$ cat config.mk
export PLATFORM = ihp-sg13g2
export DESIGN_NAME = mem_port_arbiter
export DESIGN_NICKNAME = d
export VERILOG_FILES = /design/src/rtl/mem_port_arbiter.sv
export SDC_FILE = /design/constraint.sdc
export NUM_CORES = 1
export LEC_CHECK = 0
export BUFFER_PORTS_ARGS = -buffer_cell sg13g2_buf_2
export CAP_MARGIN = 20
export CORE_AREA = 18 18 150 153
export DETAILED_ROUTE_END_ITERATION = 16
export DIE_AREA = 0 0 168 171
export PLACE_DENSITY = 0.78
export SLEW_MARGIN = 5
export SYNTH_ARGS = -nofsm -noshare
export SYNTH_HDL_FRONTEND = slang
export SYNTH_SLANG_ARGS = --single-unit
$ cat constraint.sdc
create_clock -name clk -period 2.8 [get_ports clk]
set_input_delay 0.14 -clock clk [delete_from_list [all_inputs] [get_ports clk]]
set_output_delay 0.14 -clock clk [all_outputs]
set_load 0.005 [all_outputs]
$ cat src/rtl/mem_port_arbiter.sv
// rtl/mem_port_arbiter.sv - single-port 64-bit RAM shared by instruction-fetch and data ports
//
// Purpose:
//   Arbitrates the core's 32-bit read-only fetch port and 64-bit read/write
//   data port onto one single-port RAM with fixed read latency RD_LAT.
//   Exactly one transaction is outstanding at a time. Data has priority, but
//   after MAX_D_STREAK consecutive data grants made while fetch waits, fetch
//   wins the next grant.
//
// Ports:
//   clk, reset_n                 clock (rising edge), asynchronous active-low reset
//   i_req/i_addr                 fetch request (level) and byte address
//   i_gnt/i_rvalid/i_rdata       fetch accept, response pulse, instruction word
//   d_req/d_wen/d_addr/d_wdata   data request (level), write flag, address, write data
//   d_gnt/d_rvalid/d_rdata       data accept, response pulse (read data or write ack)
//   ram_en/ram_wen/ram_addr      RAM strobe, write enable, 8-byte aligned address
//   ram_wdata/ram_rdata          RAM write data, read data (valid RD_LAT after ram_en)

module mem_port_arbiter #(
  parameter int RD_LAT       = 1,
  parameter int MAX_D_STREAK = 4
) (
  input  logic        clk,
  input  logic        reset_n,
  input  logic        i_req,
  input  logic [63:0] i_addr,
  output logic        i_gnt,
  output logic        i_rvalid,
  output logic [31:0] i_rdata,
  input  logic        d_req,
  input  logic        d_wen,
  input  logic [63:0] d_addr,
  input  logic [63:0] d_wdata,
  output logic        d_gnt,
  output logic        d_rvalid,
  output logic [63:0] d_rdata,
  output logic        ram_en,
  output logic        ram_wen,
  output logic [63:0] ram_addr,
  output logic [63:0] ram_wdata,
  input  logic [63:0] ram_rdata
);

  typedef enum logic {IDLE, WAIT} state_t;

  localparam logic [2:0] CNT_LOAD   = 3'(RD_LAT - 1);
  localparam logic [3:0] STREAK_MAX = 4'(MAX_D_STREAK);

  state_t     state;
  logic [2:0] cnt;
  logic [3:0] streak;
  logic       owner_d;   // 1: outstanding transaction belongs to the data port
  logic       addr2;     // which 32-bit half of the RAM word the fetch wants

  logic resp_cycle;
  logic accept;
  logic fetch_forced;
  logic grant_d;
  logic grant_i;

  // Low address bits select nothing inside a 64-bit RAM word.
  logic unused_addr_bits;
  assign unused_addr_bits = ^{i_addr[1:0], d_addr[2:0]};

  // The response cycle doubles as an accept cycle, so a new grant can overlap
  // the previous rvalid and throughput reaches one transaction per RD_LAT.
  // reset_n gates everything so outputs are quiet for the whole reset.
  assign resp_cycle   = reset_n && (state == WAIT) && (cnt == 3'd0);
  assign accept       = reset_n && ((state == IDLE) || resp_cycle);
  assign fetch_forced = i_req && (streak == STREAK_MAX);
  assign grant_d      = accept && d_req && !fetch_forced;
  assign grant_i      = accept && i_req && !grant_d;

  assign i_gnt     = grant_i;
  assign d_gnt     = grant_d;
  assign ram_en    = grant_i || grant_d;
  assign ram_wen   = grant_d && d_wen;
  assign ram_addr  = grant_d ? {d_addr[63:3], 3'b000} :
                     grant_i ? {i_addr[63:3], 3'b000} : 64'h0;
  assign ram_wdata = grant_d ? d_wdata : 64'h0;

  assign i_rvalid = resp_cycle && !owner_d;
  assign d_rvalid = resp_cycle && owner_d;
  assign i_rdata  = i_rvalid ? (addr2 ? ram_rdata[63:32] : ram_rdata[31:0]) : 32'h0;
  assign d_rdata  = d_rvalid ? ram_rdata : 64'h0;

  always_ff @(posedge clk or negedge reset_n) begin
    if (!reset_n) begin
      state   <= IDLE;
      cnt     <= 3'd0;
      streak  <= 4'd0;
      owner_d <= 1'b0;
      addr2   <= 1'b0;
    end else begin
      if (grant_i || grant_d) begin
        state   <= WAIT;
        cnt     <= CNT_LOAD;
        owner_d <= grant_d;
        addr2   <= i_addr[2];
        // Streak only counts data grants that made a waiting fetch wait longer.
        if (grant_i || !i_req) begin
          streak <= 4'd0;
        end else if (streak != STREAK_MAX) begin
          streak <= streak + 4'd1;
        end
      end else if (state == WAIT) begin
        if (cnt != 3'd0) begin
          cnt <= cnt - 3'd1;
        end else begin
          state <= IDLE;
        end
      end
    end
  end

endmodule

; ---- Word-level counts from Yosys, hierarchy flattened
; Index checks and enable logic that the tools add are counted.
[classes]
n_addsub = 2
eq_ne = 2
n_mux = 14
n_bitwise = 1
n_reduce_logical = 25
[ops]
columns = op, count
row1 = two-way mux 64 bit, 4
row2 = two-way mux 32 bit, 2
row3 = logical AND 1 bit, 11
row4 = two-way mux 3 bit, 3
row5 = two-way mux 4 bit, 2
row6 = nonzero test 2 bit, 3
row7 = "adder 4 x 1 -> 4 bit, second input constant", 1
row8 = "== test 4 x 3 -> 1 bit, second input constant", 1
row9 = logical NOT 1 bit, 4
row10 = "!= test 4 x 3 -> 1 bit, second input constant", 1
row11 = AND reduction 2 bit, 2
row12 = logical NOT 3 bit, 1
row13 = logical OR 1 bit, 3
row14 = two-way mux 1 bit, 3
row15 = nonzero test 3 bit, 1
row16 = "subtractor 3 x 1 -> 3 bit, second input constant", 1
row17 = inverter 1 bit, 1
[totals]
regBits = 10
in_bits = 261
out_inout_bits = 230

; ---- Logic depth before layout (Yosys ltp)
; Gate-level depths: netlist of run 1.
[depth]
depth_word = 11
mapped_depth = 8

; ---- Worst setup path after synthesis of run 1
; OpenSTA, ideal clock, no wires.
[synth_path]
path_kind = register to output
from = register streak[2]
to = output port ram_wdata[24]
arrival_time_ps = 931
slack_ps = 1729
stages_incl_launch_ff = 9
path_buffers = 4
path_cell_list = dfrbpq_1 > nor2b_2 > nand4_1 > buf_4 > and3_1 > buf_4 > buf_8 > buf_8 > and2_1
[synth_via]
elab_chain_cells = 5
[synth_rtl]
columns = element, line
row1 = start: declaration, 51  ; logic [3:0] streak;
row2 = start signal: assignment, 104  ; streak <= streak + 4'd1;
row3 = == test 4 x 3 -> 1 bit, 70  ; assign fetch_forced = i_req && (streak == STREAK_MAX);
row4 = logical AND 1 bit, 70
row5 = logical NOT 1 bit, 71  ; assign grant_d = accept && d_req && !fetch_forced;
row6 = logical AND 1 bit, 71
row7 = two-way mux 64 bit, 80  ; assign ram_wdata = grant_d ? d_wdata : 64'h0;
row8 = end: declaration, 40  ; output logic [63:0] ram_wdata,
; Every way passes these cells.

; ---- Worst setup path in the final report of run 1
[layout_path]
from = register streak[2]
to = output port ram_wdata[29]
; Same word-level chain as after synthesis.

==> results of run 1 <==
final timing paths:
path	depth (start not counted)	slack [ns]	to	startpoint
max	10	0.66	ram_wdata[29]	streak[2]
min	2	0.16	addr2	i_addr[2]
max reg2reg	6	1.27	owner_d	streak[2]
min reg2reg	2	0.31	cnt[2]	cnt[2]
max in group asynchronous	2	2.33	cnt[2]	reset_n
min in group asynchronous	1	0.17	addr2	reset_n
power groups by stage:
stage / clock [µW] / sequential, µW / combinational [µW]
finish: 69.9 / 210 / 487
global route: 74.6 / 211 / 529
CTS: 70.6 / 210 / 482
detailed placement: 0 / 212 / 481
global placement: 0 / 212 / 474
floorplan: 0 / 210 / 225
kinds of logic after synthesis:
family	count (synthesis)
buf+inv	78
simple gates	347
mux	1
flops	10
other cells	1
compound gates	107
sequential cells by signal, summed over array words and instances (netlist names):
name and count:
cnt 3, owner_d 1, streak 4, state 1
addr2 1
area by class of cell:
cell class / instances / area, µm² / share of cell area
Sequential cell: 10 / 489.9 / 0.04967
Clock buffer: 3 / 43.55 / 0.004415
Inverter: 6 / 32.66 / 0.003311
Tie cell: 3 / 21.77 / 0.002208
Multi-Input combinational cell: 455 / 4213 / 0.4272
Timing Repair Buffer: 577 / 5062 / 0.5132
routing by layer:
layer / global-route usage / wire length (µm) / up-vias
Metal4: 0 / 616 / 0
Metal2: 0.2908 / 13790 / 2573
Metal3: 0.2288 / 15200 / 132
Metal5: 0 / 0 / -
Metal1: - / - / 2901
through the flow:
stage | area (µm²) | hold slack [ns] | cells
3_5_place_dp | 9820 | 0.2932 | 1051
2_1_floorplan | 5587 | 0.2370 | 546
3_3_place_gp | 9820 | 0.2913 | 1051
6_report | 9863 | 0.1636 | 1054
5_1_grt | 9863 | 0.1729 | 1054
4_1_cts | 9863 | 0.1647 | 1054
Yosys cell counts:
cell	instances	area (µm²)
sg13g2_tielo	1	7.258
sg13g2_inv_1	6	32.66
sg13g2_and2_1	132	1198
sg13g2_buf_8	11	259.5
sg13g2_nor3_1	4	36.29
sg13g2_nor2b_2	1	12.70
sg13g2_nor2b_1	34	308.4
sg13g2_nor2_1	36	261.3
sg13g2_nand3_1	64	580.6
sg13g2_a21o_1	2	25.40
sg13g2_nand4_1	63	685.8
sg13g2_mux2_1	1	18.14
sg13g2_a21oi_1	37	335.7
sg13g2_nand2b_1	3	27.22
sg13g2_a22oi_1	1	10.85
sg13g2_or2_1	1	9.072
sg13g2_buf_1	33	239.5
sg13g2_o21ai_1	66	598.8
sg13g2_or3_1	2	25.40
sg13g2_and3_1	1	12.70
sg13g2_nand2_1	4	29.03
sg13g2_buf_2	14	127.0
sg13g2_nand3b_1	1	12.70
sg13g2_nor4_1	1	10.89
sg13g2_a21oi_2	1	14.52
sg13g2_buf_4	14	203.2
sg13g2_dfrbpq_1	10	489.9
==> out/results.txt, run 1 <==
Signal arrival time at the worst endpoint: 2.00 ns. The start-to-end type of the worst setup path is reg2out. The logs give 5572 µm² for the netlist area before placement and 29.61 mm for the overall routed net length. The final-report setup violation count is 0, and the starting DRC count in detailed routing is 335. The post-synthesis compound-gate area fraction is 0.1768, and the filler cell count in the final layout is 1,108. The share of cells above drive strength 1 works out to 0.4620. Across all layers, the routed design uses 5,606 vias.

On the final layout, the worst clock skew is 0.002316 ns. In this run the power density over the cells is 77.77 nW/µm². For the final hold violation count, the log shows 0. The tightest min-delay check is of the in2reg type. Clock-pin slew was measured on the worst setup and hold paths at 0.04 ns. The minimum period implied by the final worst setup slack was 2.136 ns. The worst vdd rail ir drop was 1.278 mV; the post-CTS setup repair buffer count was 0. The critical path contains buffers and inverters numbering 6 combined.

In this run, CTS created clock tree buffers numbering 3. The run gives 0 as the number of max-fanout violations in the final report. The post-synthesis share of cell area spent on and, or, nand and nor gates was 0.5760. The iteration count of the initial detailed-routing pass is 4, and the post-synthesis average cell area is 10.24 µm². The synthesized design contains 10 register bits. Grouping stages by cell kind, the critical path spends the most delay in buffers and inverters. Summed over all cells, the static leakage comes to 0.5294 µW.

The final antenna diode count was 0; the final weighted congestion in routability-driven placement was 0.6887. The routed wirelength normalized by instance count was 28.09 µm. From synthesis to final layout, the design area changed by 77.01%.

Walking the worst path, the cells encountered are nor2b_2, nand4_1, buf_1, and3_1, buf_1, buf_1, buf_1, buf_1, and2_1, buf_2. Timing analysis after detailed placement gives a worst setup slack of 0.8345 ns. In this run the vertical extent of the chip is 171 µm. The final routed DRC violation total is 0, and the number of top-level pins is 491. The number of H-tree levels came out at 1.

After the last flow step, the layout net total stands at 1,317. Sequential power share: 0.273. For the number of antenna violations at the first check in global routing, the log shows 0.

Synthesis produced 544 cells. For the number of sinks driven by the clock tree, the log shows 10. TritonCTS built the clock tree. The tree is rooted in a sg13g2_buf_4. The library cell used most frequently in the layout, excluding fill and tap cells, is sg13g2_buf_2. For the count of synthesis-stage warnings from yosys, the log shows 1.

The flow ran to the end, and the final reports show no timing, DRC or antenna violations. Detailed placement ended at an HPWL of 26.54 mm. The design draws 767.0 µW. Counting along the longest clock path gives a buffer depth of 2.

The logs give 41.09 mm for the wire length of the first global-routing pass and 0 for the post-cts resize count. Using the TritonRoute via totals, the vias-per-cell ratio works out to 5.319. The logs give 468.2 MHz for the maximum clock rate and 27 for the number of distinct library cells after synthesis. The worst setup path is launched from a flop. The total routing usage reported by global routing was 0.1282. For the worst-skew pair, the clock arrives at the later sink with an insertion delay of 0.17 ns. The tools report the final number of max-transition violations as 0. The max-cap violation count came out at 0.

For this design, the CTS-stage hold fixing added 0 buffers. Setup repair after global routing left no endpoint under its margin. The inserted tap cell count was 0. The die covers 28,730 µm². In this run the tool buffered the top-level ports with 482 buffer cells. The switching share of power was 0.3557; the ratio of final minimum period to clock period was 0.7628. Along the worst path, the maximum fanout reaches 8. Setup slack on the critical path of the routed design comes to 0.6643 ns. The overflow left after global routing is 0, and the post-synthesis mux area share is 0.003256. Leaving out fill and tap cells, the most frequent cells in the layout are sg13g2_buf_2, sg13g2_and2_1, sg13g2_buf_1. The run gives 0.5668 as the share of the core filled with cells in the final layout. The die is 168 µm wide. The number of global-route vias before repair is 5,384. Element type at the critical path end: an output pin. The relative contribution of the clock network to total power came out at 0.091. Among all stages on the critical path, the largest delay is contributed by sg13g2_nand4_1. The run gives 0.08792 as the portion of the post-synthesis area used by sequential elements.

The analysis attributes to net switching a power of 272.8 µW. STA puts the critical path data required time at 2.66 ns. Entering global routing, the biggest net connects 9 pins.

The most numerous cell on the critical path was sg13g2_buf_1. The relative max-transition margin came out at 0.8378. The combinational power share was 0.636. The tools report the initial core utilization as 0.3202. The synthesized-area fraction occupied by xor and xnor cells is 0, and the slew of the pin with the lowest slew margin is 0.4066 ns. Final setup TNS: 0 ns. The number of nets still failing antenna checks after routing came out at 0. The largest family of logic cells by synthesized area is simple AND/OR/NAND/NOR gates. The placement row count is 35. The internal power consumption is 493.7 µW, and the maximum cell stage delay along the critical path is 0.38 ns. In this run the standard cell core region covers 17,400 µm².
Power figures use the tool's default switching activity.
==> inputs of run 2 (changes only) <==
- CORE_AREA: 18 18 150 153 -> not set
- CORE_ASPECT_RATIO: not set -> 0.9
- CORE_UTILIZATION: not set -> 31
- DIE_AREA: 0 0 168 171 -> not set
- PLACE_DENSITY: 0.78 -> 0.79
- clock period: 2.8 -> 1.9 ns (I/O delays scaled with it)
==> out/results.txt, run 2 (synthesis results as in run 1) <==
The maximum cell stage delay along the critical path came out at 0.20 ns (-0.18 ns). The type of the most critical hold path was in2async. In the layout the commonest cells are sg13g2_buf_2, sg13g2_and2_1, sg13g2_buf_1. Minimum period implied by the final worst setup slack: 1.684 ns. The reg-to-reg startpoint was cnt[0]. The logs give 1.80 ns (-0.86 ns) for the worst path required time and 0.5310 µW (+0.30%) for the static leakage. The critical path in this run is classified as reg2out. The placement-stage cell area is 9887 µm² (+0.68%), and the share of cells above drive strength 1 is 0.4633 (+0.001228). The path depth of the worst reg2reg path is 6 (unchanged), and the maximum clock rate is 593.7 MHz.

The run gives 41.18 mm (+0.23%) as the wire length of the first global-routing pass. In the final layout, the registers with the most flip-flops are streak: 4 flops, cnt: 3 flops. The logs give 1204 µW (+57%) for the total power consumption of the routed design and 1 (unchanged) for the number of H-tree levels. For the number of nets in the finished design, the log shows 1,325 (+0.61%).

Setup repair after global routing left no endpoint under its margin. The starting DRC count in detailed routing was 405 (+21%); the number of sinks driven by the clock tree was 10 (unchanged). For the worst slack at placement, the log shows 0.3898 ns (-0.4447 ns). The net switching power came out at 413.3 µW (+51%).

STA classifies the critical path endpoint as an output pin. The sequential power share is 0.258 (-0.015), and the final-report setup violation count is 0 (unchanged). The insertion delay of the later-clocked pin in the worst-skew pair was 0.12 ns (-0.05 ns). Grouping stages by cell kind, the critical path spends the most delay in buffers and inverters. Filler cell count in the final layout: 1,128 (+1.8%). The slew of the pin with the lowest slew margin was 0.3158 ns (-0.09086 ns). The logs give 26.64 mm (+0.39%) for the HPWL after detailed placement and 0 (unchanged) for the final number of max-transition violations. The run finished with clean final reports. The worst setup skew after layout came out at 0.0004024 ns (-0.001914 ns). The final antenna diode count came out at 0 (unchanged). The number of nets still failing antenna checks after routing was 0 (unchanged); the final hold violation count was 0 (unchanged).

The tools report the kind of start point of the critical path as a flop. The logs give 4 (unchanged) for the iteration count of the initial detailed-routing pass and 0 (unchanged) for the post-cts resize count. The maximum clock insertion buffer count is 2 (unchanged).

The logs give 0 (unchanged) for the inserted tap cell count and 3 (unchanged) for the CTS buffer count. The number of top-level pins is 491 (unchanged). The via-per-instance ratio was 5.331 (+0.24%). TritonCTS built the clock tree. Register-to-register path setup slack: 0.71 ns (-0.56 ns). The tools report the combinational power share as 0.599 (-0.037). The post-CTS setup repair buffer count is 0 (unchanged). The maximum net fanout on the critical path was 8 (unchanged); the area growth from synthesis to final layout was 78.70%. The worst vdd rail ir drop is 2.634 mV (+110%), and the chip height is 162.2 µm (-5.2%). The multi-input gate area in the final layout is 4213 µm² (unchanged), and the placement row count is 33 (-5.7%). The run gives 0 (unchanged) as the final routed DRC violation total. The overflow left after global routing was 0 (unchanged).

The run gives 0.3176 (-0.002616) as the initial core utilization. The sum of buffers and inverters on the critical path is 4 (-2), and the clock transition at the registers of the reported paths is 0.03 ns (about the same). The run gives 489.9 µm² (unchanged) as the combined flip-flop and latch cell area. The slowest stage cell on the critical path is sg13g2_dfrbpq_1. The tools report the final non-filler cell area as 9957 µm² (+0.96%). Number of antenna violations at the first check in global routing: 0 (unchanged).

The tools report the max-cap violation count as 0 (unchanged). The overall routed net length was 29.59 mm (about the same); the number of hold buffers added after CTS was 0 (unchanged). The signal arrival time at the worst endpoint was 1.59 ns (-0.41 ns); the ratio of final minimum period to clock period was 0.8864. The reg-to-reg endpoint was streak[3].

Width of the die: 176.3 µm (+5.0%). The total power per unit cell area was 120.9 nW/µm² (+56%). The commonest non-fill, non-tap cell in the layout is sg13g2_buf_2. The critical path goes through or3_1, a21oi_2, buf_1, buf_1, buf_1, nand4_1, o21ai_1, buf_2. The tools report the final setup TNS as 0 ns (unchanged). The number of flip-flops under the largest register name is 4 (unchanged), and the switching share of power is 0.3432 (-0.01253).

Counting flops per register, the top entry is streak. The logs give 9 (unchanged) for the maximum number of pins on one net before global-route repair and 5,450 (+1.2%) for the number of global-route vias before repair. The tools report the relative contribution of the clock network to total power as 0.142 (+0.051). Among the stages of the critical path, the cell type that occurs most often is sg13g2_buf_1. The routed wirelength normalized by instance count was 27.86 µm (-0.81%); the area of the core was 17,540 µm² (+0.82%). The tools report the number of max-fanout violations in the final report as 0 (unchanged). The run gives 0.6810 (-1.1%) as the final weighted congestion in routability-driven placement. The run gives 0.8741 (+0.03624) as the relative max-transition margin.

The tools report the total routing usage reported by global routing as 0.1284 (+0.0002573). The logs give 5,662 (+1.0%) for the count of vias placed by the detailed router and 790.5 µW (+60%) for the internal power consumption. The logs give 28,600 µm² (-0.45%) for the die area and 0.2158 ns (-0.4485 ns) for the setup slack of the critical path after layout.

The number of port buffers was 482 (unchanged). The cell sitting at the root of the clock tree is a sg13g2_buf_8.
-- run 2: cell types whose count changed in the layout (fill, tap and decap cells not counted), sizes merged --
cell / delta
buf: +8
-- run 2: worst max-delay path by stage --
stage	depth (start not counted)	startpoint	end
finish	8	cnt[0]	ram_addr[16]
CTS	8	cnt[0]	ram_addr[10]
global route	8	cnt[0]	ram_addr[13]
global placement	7	cnt[1]	ram_wdata[59]
detailed placement	8	cnt[0]	ram_addr[10]
floorplan	8	streak[2]	ram_wdata[24]
-- run 2: power groups by stage --
stage | clock [µW] | sequential, µW | combinational (µW)
floorplan | 0 | 309 | 331
global placement | 0 | 313 | 702
detailed placement | 0 | 313 | 715
CTS | 172 | 311 | 718
global route | 180 | 313 | 787
finish | 172 | 311 | 722
-- run 2: stage by stage --
step,hold WS (ns),std cells,util
6_report,0.1659,1062,0.5676
3_5_place_dp,0.2960,1059,0.5636
4_1_cts,0.1662,1062,0.5676
3_3_place_gp,0.2942,1059,0.5636
2_1_floorplan,0.1920,546,-
5_1_grt,0.1666,1062,0.5676
-- run 2: final cells by class --
class | instances | share of cell area
inverter | 6 | 0.003280
sequential | 10 | 0.04920
tie | 3 | 0.002187
timing repair buffer | 585 | 0.5151
multi-input combinational | 455 | 0.4231
clock buffer | 3 | 0.007106
-- run 2: routing by layer --
layer | up-vias | track usage | wire [µm]
Metal4 | 0 | 0.001910 | 967
Metal1 | 2922 | - | -
Metal5 | - | 0 | 0
Metal3 | 173 | 0.2154 | 14240
Metal2 | 2567 | 0.3058 | 14380
==> inputs of run 3 (changes only) <==
--- a/config.mk
+++ b/config.mk
@@ -8,7 +8,7 @@
 export BUFFER_PORTS_ARGS = -buffer_cell sg13g2_buf_2
 export CAP_MARGIN = 20
-export CORE_ASPECT_RATIO = 0.9
-export CORE_UTILIZATION = 31
+export CORE_AREA = 18 18 149 152
 export DETAILED_ROUTE_END_ITERATION = 16
+export DIE_AREA = 0 0 167 170
 export PLACE_DENSITY = 0.79
 export SLEW_MARGIN = 5
==> constraint.sdc (replaced) <==
create_clock -name clk -period 1.7 [get_ports clk]
set_input_delay 0.17 -clock clk [delete_from_list [all_inputs] [get_ports clk]]
set_output_delay 0.17 -clock clk [all_outputs]
set_load 0.1 [all_outputs]
==> out/results.txt, run 3 <==
In the synthesized netlist, the cells that appear most often are sg13g2_and2_1, sg13g2_o21ai_1, sg13g2_nand3_1, sg13g2_nand4_1, sg13g2_a21oi_1. The stage where the run came to a stop is global routing (5_1_grt). The count of synthesis-stage warnings from yosys was 1 (unchanged); the cell count after synthesis was 544 (unchanged). After the last repair the worst path ends at a top-level output. The number of antenna violations at the first check in global routing is 0. The flow did not finish. The width of the die works out to 167 µm (-5.3%). The share of the synthesized area in the top cell type was 0.2149 (unchanged). Yosys attributes the largest share of cell area to sg13g2_and2_1, sg13g2_nand4_1, sg13g2_o21ai_1. The number of top-level pins is 491 (unchanged). For the placement-stage cell area, the log shows 15,280 µm² (+55%).

For this run, the leading register cell type out of synthesis is sg13g2_dfrbpq_1. The HPWL after detailed placement is 36.13 mm (+36%). sg13g2_and2_1 takes more of the synthesized area than any other cell.

Clock tree synthesis selected as its root buffer the cell sg13g2_buf_4. The logs give 0.7330 (+7.6%) for the final weighted congestion in routability-driven placement and 5572 µm² (unchanged) for the netlist area before placement. The tool reported: "[ERROR DPL-0033] detailed placement checks failed during check placement".

For the number of H-tree levels, the log shows 1 (unchanged). When the global-route repair_timing finished, the worst setup path ended at ram_addr[42]. The cell count after placement was 1,078 (+1.8%); the number of hold buffers added after CTS was 0 (unchanged). The chip height was 170 µm (+4.8%); the initial core utilization was 0.3226 (+0.004971). The run gives 3 (unchanged) as the CTS buffer count. The number of port buffers came out at 482 (unchanged). Most frequently used cell type in the post-synthesis netlist: sg13g2_and2_1. The portion of the post-synthesis area used by sequential elements is 0.08792 (unchanged). The tools report the number of sinks driven by the clock tree as 10 (unchanged). Number of distinct library cells after synthesis: 27 (unchanged). Entering global routing, the biggest net connects 9 pins. Synthesized flop and latch total: 10 (unchanged). The run gives 2 (unchanged) as the maximum clock insertion buffer count. The placement row count is 35 (+6.1%), and the post-synthesis average cell area is 10.24 µm² (unchanged).
run 3: cell counts after synthesis:
No cell type changed its count.
run 3: cell families after synthesis:
family | after synthesis | synth area share
mux | 1 | 0.003256
other cells | 1 | 0.001303
simple gates | 347 | 0.5760
buf+inv | 78 | 0.1547
flops | 10 | 0.08792
compound gates | 107 | 0.1768
run 3: repair_timing:
| action | CTS |
|---|---|
| setup endpoints to repair | 89 |
| endpoints found under the hold margin | 0 |
| setup buffers | 7 |
| gates cloned | 0 |
| gates resized for setup | 58 |
| pin swaps | 35 |
run 3: through the flow:
stage	setup WS [ns]	setup TNS (ns)
2_1_floorplan	0.01045	0
3_3_place_gp	0.1542	0
3_5_place_dp	-0.2697	-2.854
4_1_cts	-0.04506	-0.2573
==> inputs of run 4 (changes only) <==
- PLACE_DENSITY: 0.79 -> not set
- PLACE_DENSITY_LB_ADDON: not set -> 0.15
==> out/results.txt, run 4 (synthesis results as in run 1) <==
The run gives 1.53 ns as the worst path required time. The run gives 1.57 ns as the signal arrival time at the worst endpoint. Setup violations remaining at the end of the flow were counted as 6. Leaving out fill and tap cells, the most frequent cells in the layout are sg13g2_buf_2, sg13g2_buf_16, sg13g2_and2_1. The tools report the relative max-transition margin as 0.8738. The final reports fail on setup timing. The count of vias placed by the detailed router was 6,862; the number of port buffers was 482 (unchanged).

The final-layout worst hold slack was 0.2169 ns. After detailed routing, the total wire length is 41.69 mm. The tools report the length of routed Metal4 wiring as 3.979 mm.

TritonCTS built the clock tree. The worst slack at placement was -0.01676 ns (+0.2530 ns). Across the run, the number of max-cap violations was 0. The tools report the element type at the critical path end as an output pin. The Metal3 demand-to-capacity share in global routing was 0.2318. The tools report the final routed DRC violation total as 0. For the insertion delay of the later-clocked pin in the worst-skew pair, the log shows 0.17 ns. Based on the critical path, the design can be clocked at up to 574.1 MHz. Global routing usage on Metal4: 0.004261. The tools report the final standard cell count with taps included and fillers excluded as 1,083. The CTS buffer count came out at 3 (unchanged). 0 antenna diodes ended up in the layout. For the overflow left after global routing, the log shows 0. The logs give 33.47 mm (-7.3%) for the HPWL after detailed placement and 16.20 mm for the sum of Metal3 wire segment lengths after detailed routing. The run gives 0 as the final number of max-transition violations. The floorplan step defined a die boundary enclosing 28,390 µm². The cell sitting at the root of the clock tree is a sg13g2_buf_4. The type of the most critical hold path is in2async. The core region is 17,270 µm². The library cell used most frequently in the layout, excluding fill and tap cells, is sg13g2_buf_2. The maximum clock insertion buffer count came out at 2 (unchanged). For this design the ratio of total power to cell area is 178.3 nW/µm². Peak-usage layer in the global routing report: Metal2. The placement-stage cell area is 15,490 µm² (+1.4%). The final hold violation count is 0.

The tools report the number of max-fanout violations in the final report as 0. The share of the core filled with cells in the final layout is 0.9338. The number of flip-flops under the largest register name was 4. The run finished, with violations left. The run gives 0.3226 (unchanged) as the initial core utilization.

The critical path contains buffers and inverters numbering 6 combined. The start-to-end type of the worst setup path is reg2out. The width of the die came out at 167 µm (unchanged). The number of H-tree levels is 1 (unchanged), and the number of sinks driven by the clock tree is 10 (unchanged). The run gives 7 as the iteration count of the initial detailed-routing pass.

After filler insertion, the fill cell instance count of the layout stands at 349. Kind of start point of the critical path: a flop. The run gives -0.04199 ns as the setup slack of the critical path after layout. The ratio of final minimum period to clock period was 1.025; the total routing usage reported by global routing was 0.1644. For this block, the initial DRC count from the detailed router was 687.

The maximum cell stage delay along the critical path is 0.24 ns, and the number of nets still failing antenna checks after routing is 0. In this run the static leakage power is 0.4059 µW. The via-per-instance ratio came out at 6.336. The slew of the pin with the lowest slew margin was 0.3165 ns. The run gives 0.6686 (-8.8%) as the final weighted congestion in routability-driven placement. The worst setup skew after layout was 0.001690 ns; the final non-filler cell area was 16,130 µm².

The tools report the total routed wire length on the Metal2 layer as 21.36 mm. The global-route Metal2 utilization was 0.4521; the wire length of the first global-routing pass was 50.21 mm. The run gives 0 (unchanged) as the number of hold buffers added after CTS. On the critical path the largest part of the delay comes from buffers and inverters.

The cell count after placement is 1,066 (-1.1%), and the inserted tap cell count is 0. More flip-flops sit in one register than any other, and that register is streak. The net count of the finished layout is 1,345. The area growth from synthesis to layout is 189.5%. The clock transition at the registers of the reported paths was 0.04 ns.

Entering global routing, the biggest net connects 9 pins. The maximum net fanout on the critical path came out at 8. The slowest stage cell on the critical path is sg13g2_dfrbpq_1. The number of top-level pins was 491 (unchanged); the placement row count was 35 (unchanged). The smallest clock period supported by the final layout is computed as 1.742 ns.

The largest registers in the layout are streak: 4 flops, cnt: 3 flops. Walking the worst path, the cells encountered are inv_2, nand4_1, buf_1, buf_2, buf_4, buf_4, nand4_1, o21ai_1, buf_16. The number of global-route vias before repair was 5,712. Chip height: 170 µm (unchanged). The share of cells above drive strength 1 was 0.5282.

The number of antenna violations at the first check in global routing was 0; the routed wirelength normalized by instance count was 38.50 µm. The worst-case IR drop observed on VDD is 3.138 mV.
## run 4: path summary, 6_finish.rpt
check	startpoint	endpoint	slack (ns)	cells past startpoint
hold reg to reg	owner_d	owner_d	0.33	1
setup / recovery	streak[0]	ram_addr[49]	-0.04	9
setup reg to reg	cnt[0]	addr2	0.38	5
hold / removal	reset_n	owner_d	0.22	1
max in group asynchronous	reset_n	streak[3]	1.21	2
min in group clk	i_addr[2]	addr2	0.22	2
## run 4: stage by stage
step	power (µW)	setup TNS, ns
2_1_floorplan	1509	0
3_3_place_gp	2584	0
3_5_place_dp	2635	-0.04309
4_1_cts	2773	-0.1031
5_1_grt	2941	-2.710
6_report	2876	-0.07796
## run 4: report_power, final
part           total (µW)  internal (µW)  switching [µW]
clock                 127           71.4            55.5
combinational        2400           1030            1370
sequential            352            337            14.8
total                2880           1440            1440
## run 4: metal layers
metal   up-vias  share of wire
Metal2     3268           0.51
Metal3      619           0.39
Metal5        -         0.0038
Metal4       20          0.095
Metal1     2955              -
## run 4: area by class of cell
type,instances,area [µm²],area share
inverter,6,36.29,0.002250
sequential,10,499.0,0.03093
multi-input combinational,455,4251,0.2636
clock buffer,4,50.80,0.003150
tie,3,21.77,0.001350
timing repair buffer,605,11270,0.6988
## run 4: worst reg2reg max path, stage delays in order, from the launching register on
cell	delay [ns]
sg13g2_dfrbpq_2	0.20
sg13g2_or3_1	0.19
sg13g2_buf_1	0.12
sg13g2_a21oi_1	0.28
sg13g2_buf_1	0.22
sg13g2_mux2_1	0.20
## run 4: repair_timing
item                       CTS  global route
resized for setup           32            89
pin swaps                   16            23
setup buffers                3            10
setup endpoints to repair  121           154
cloned                       0             0
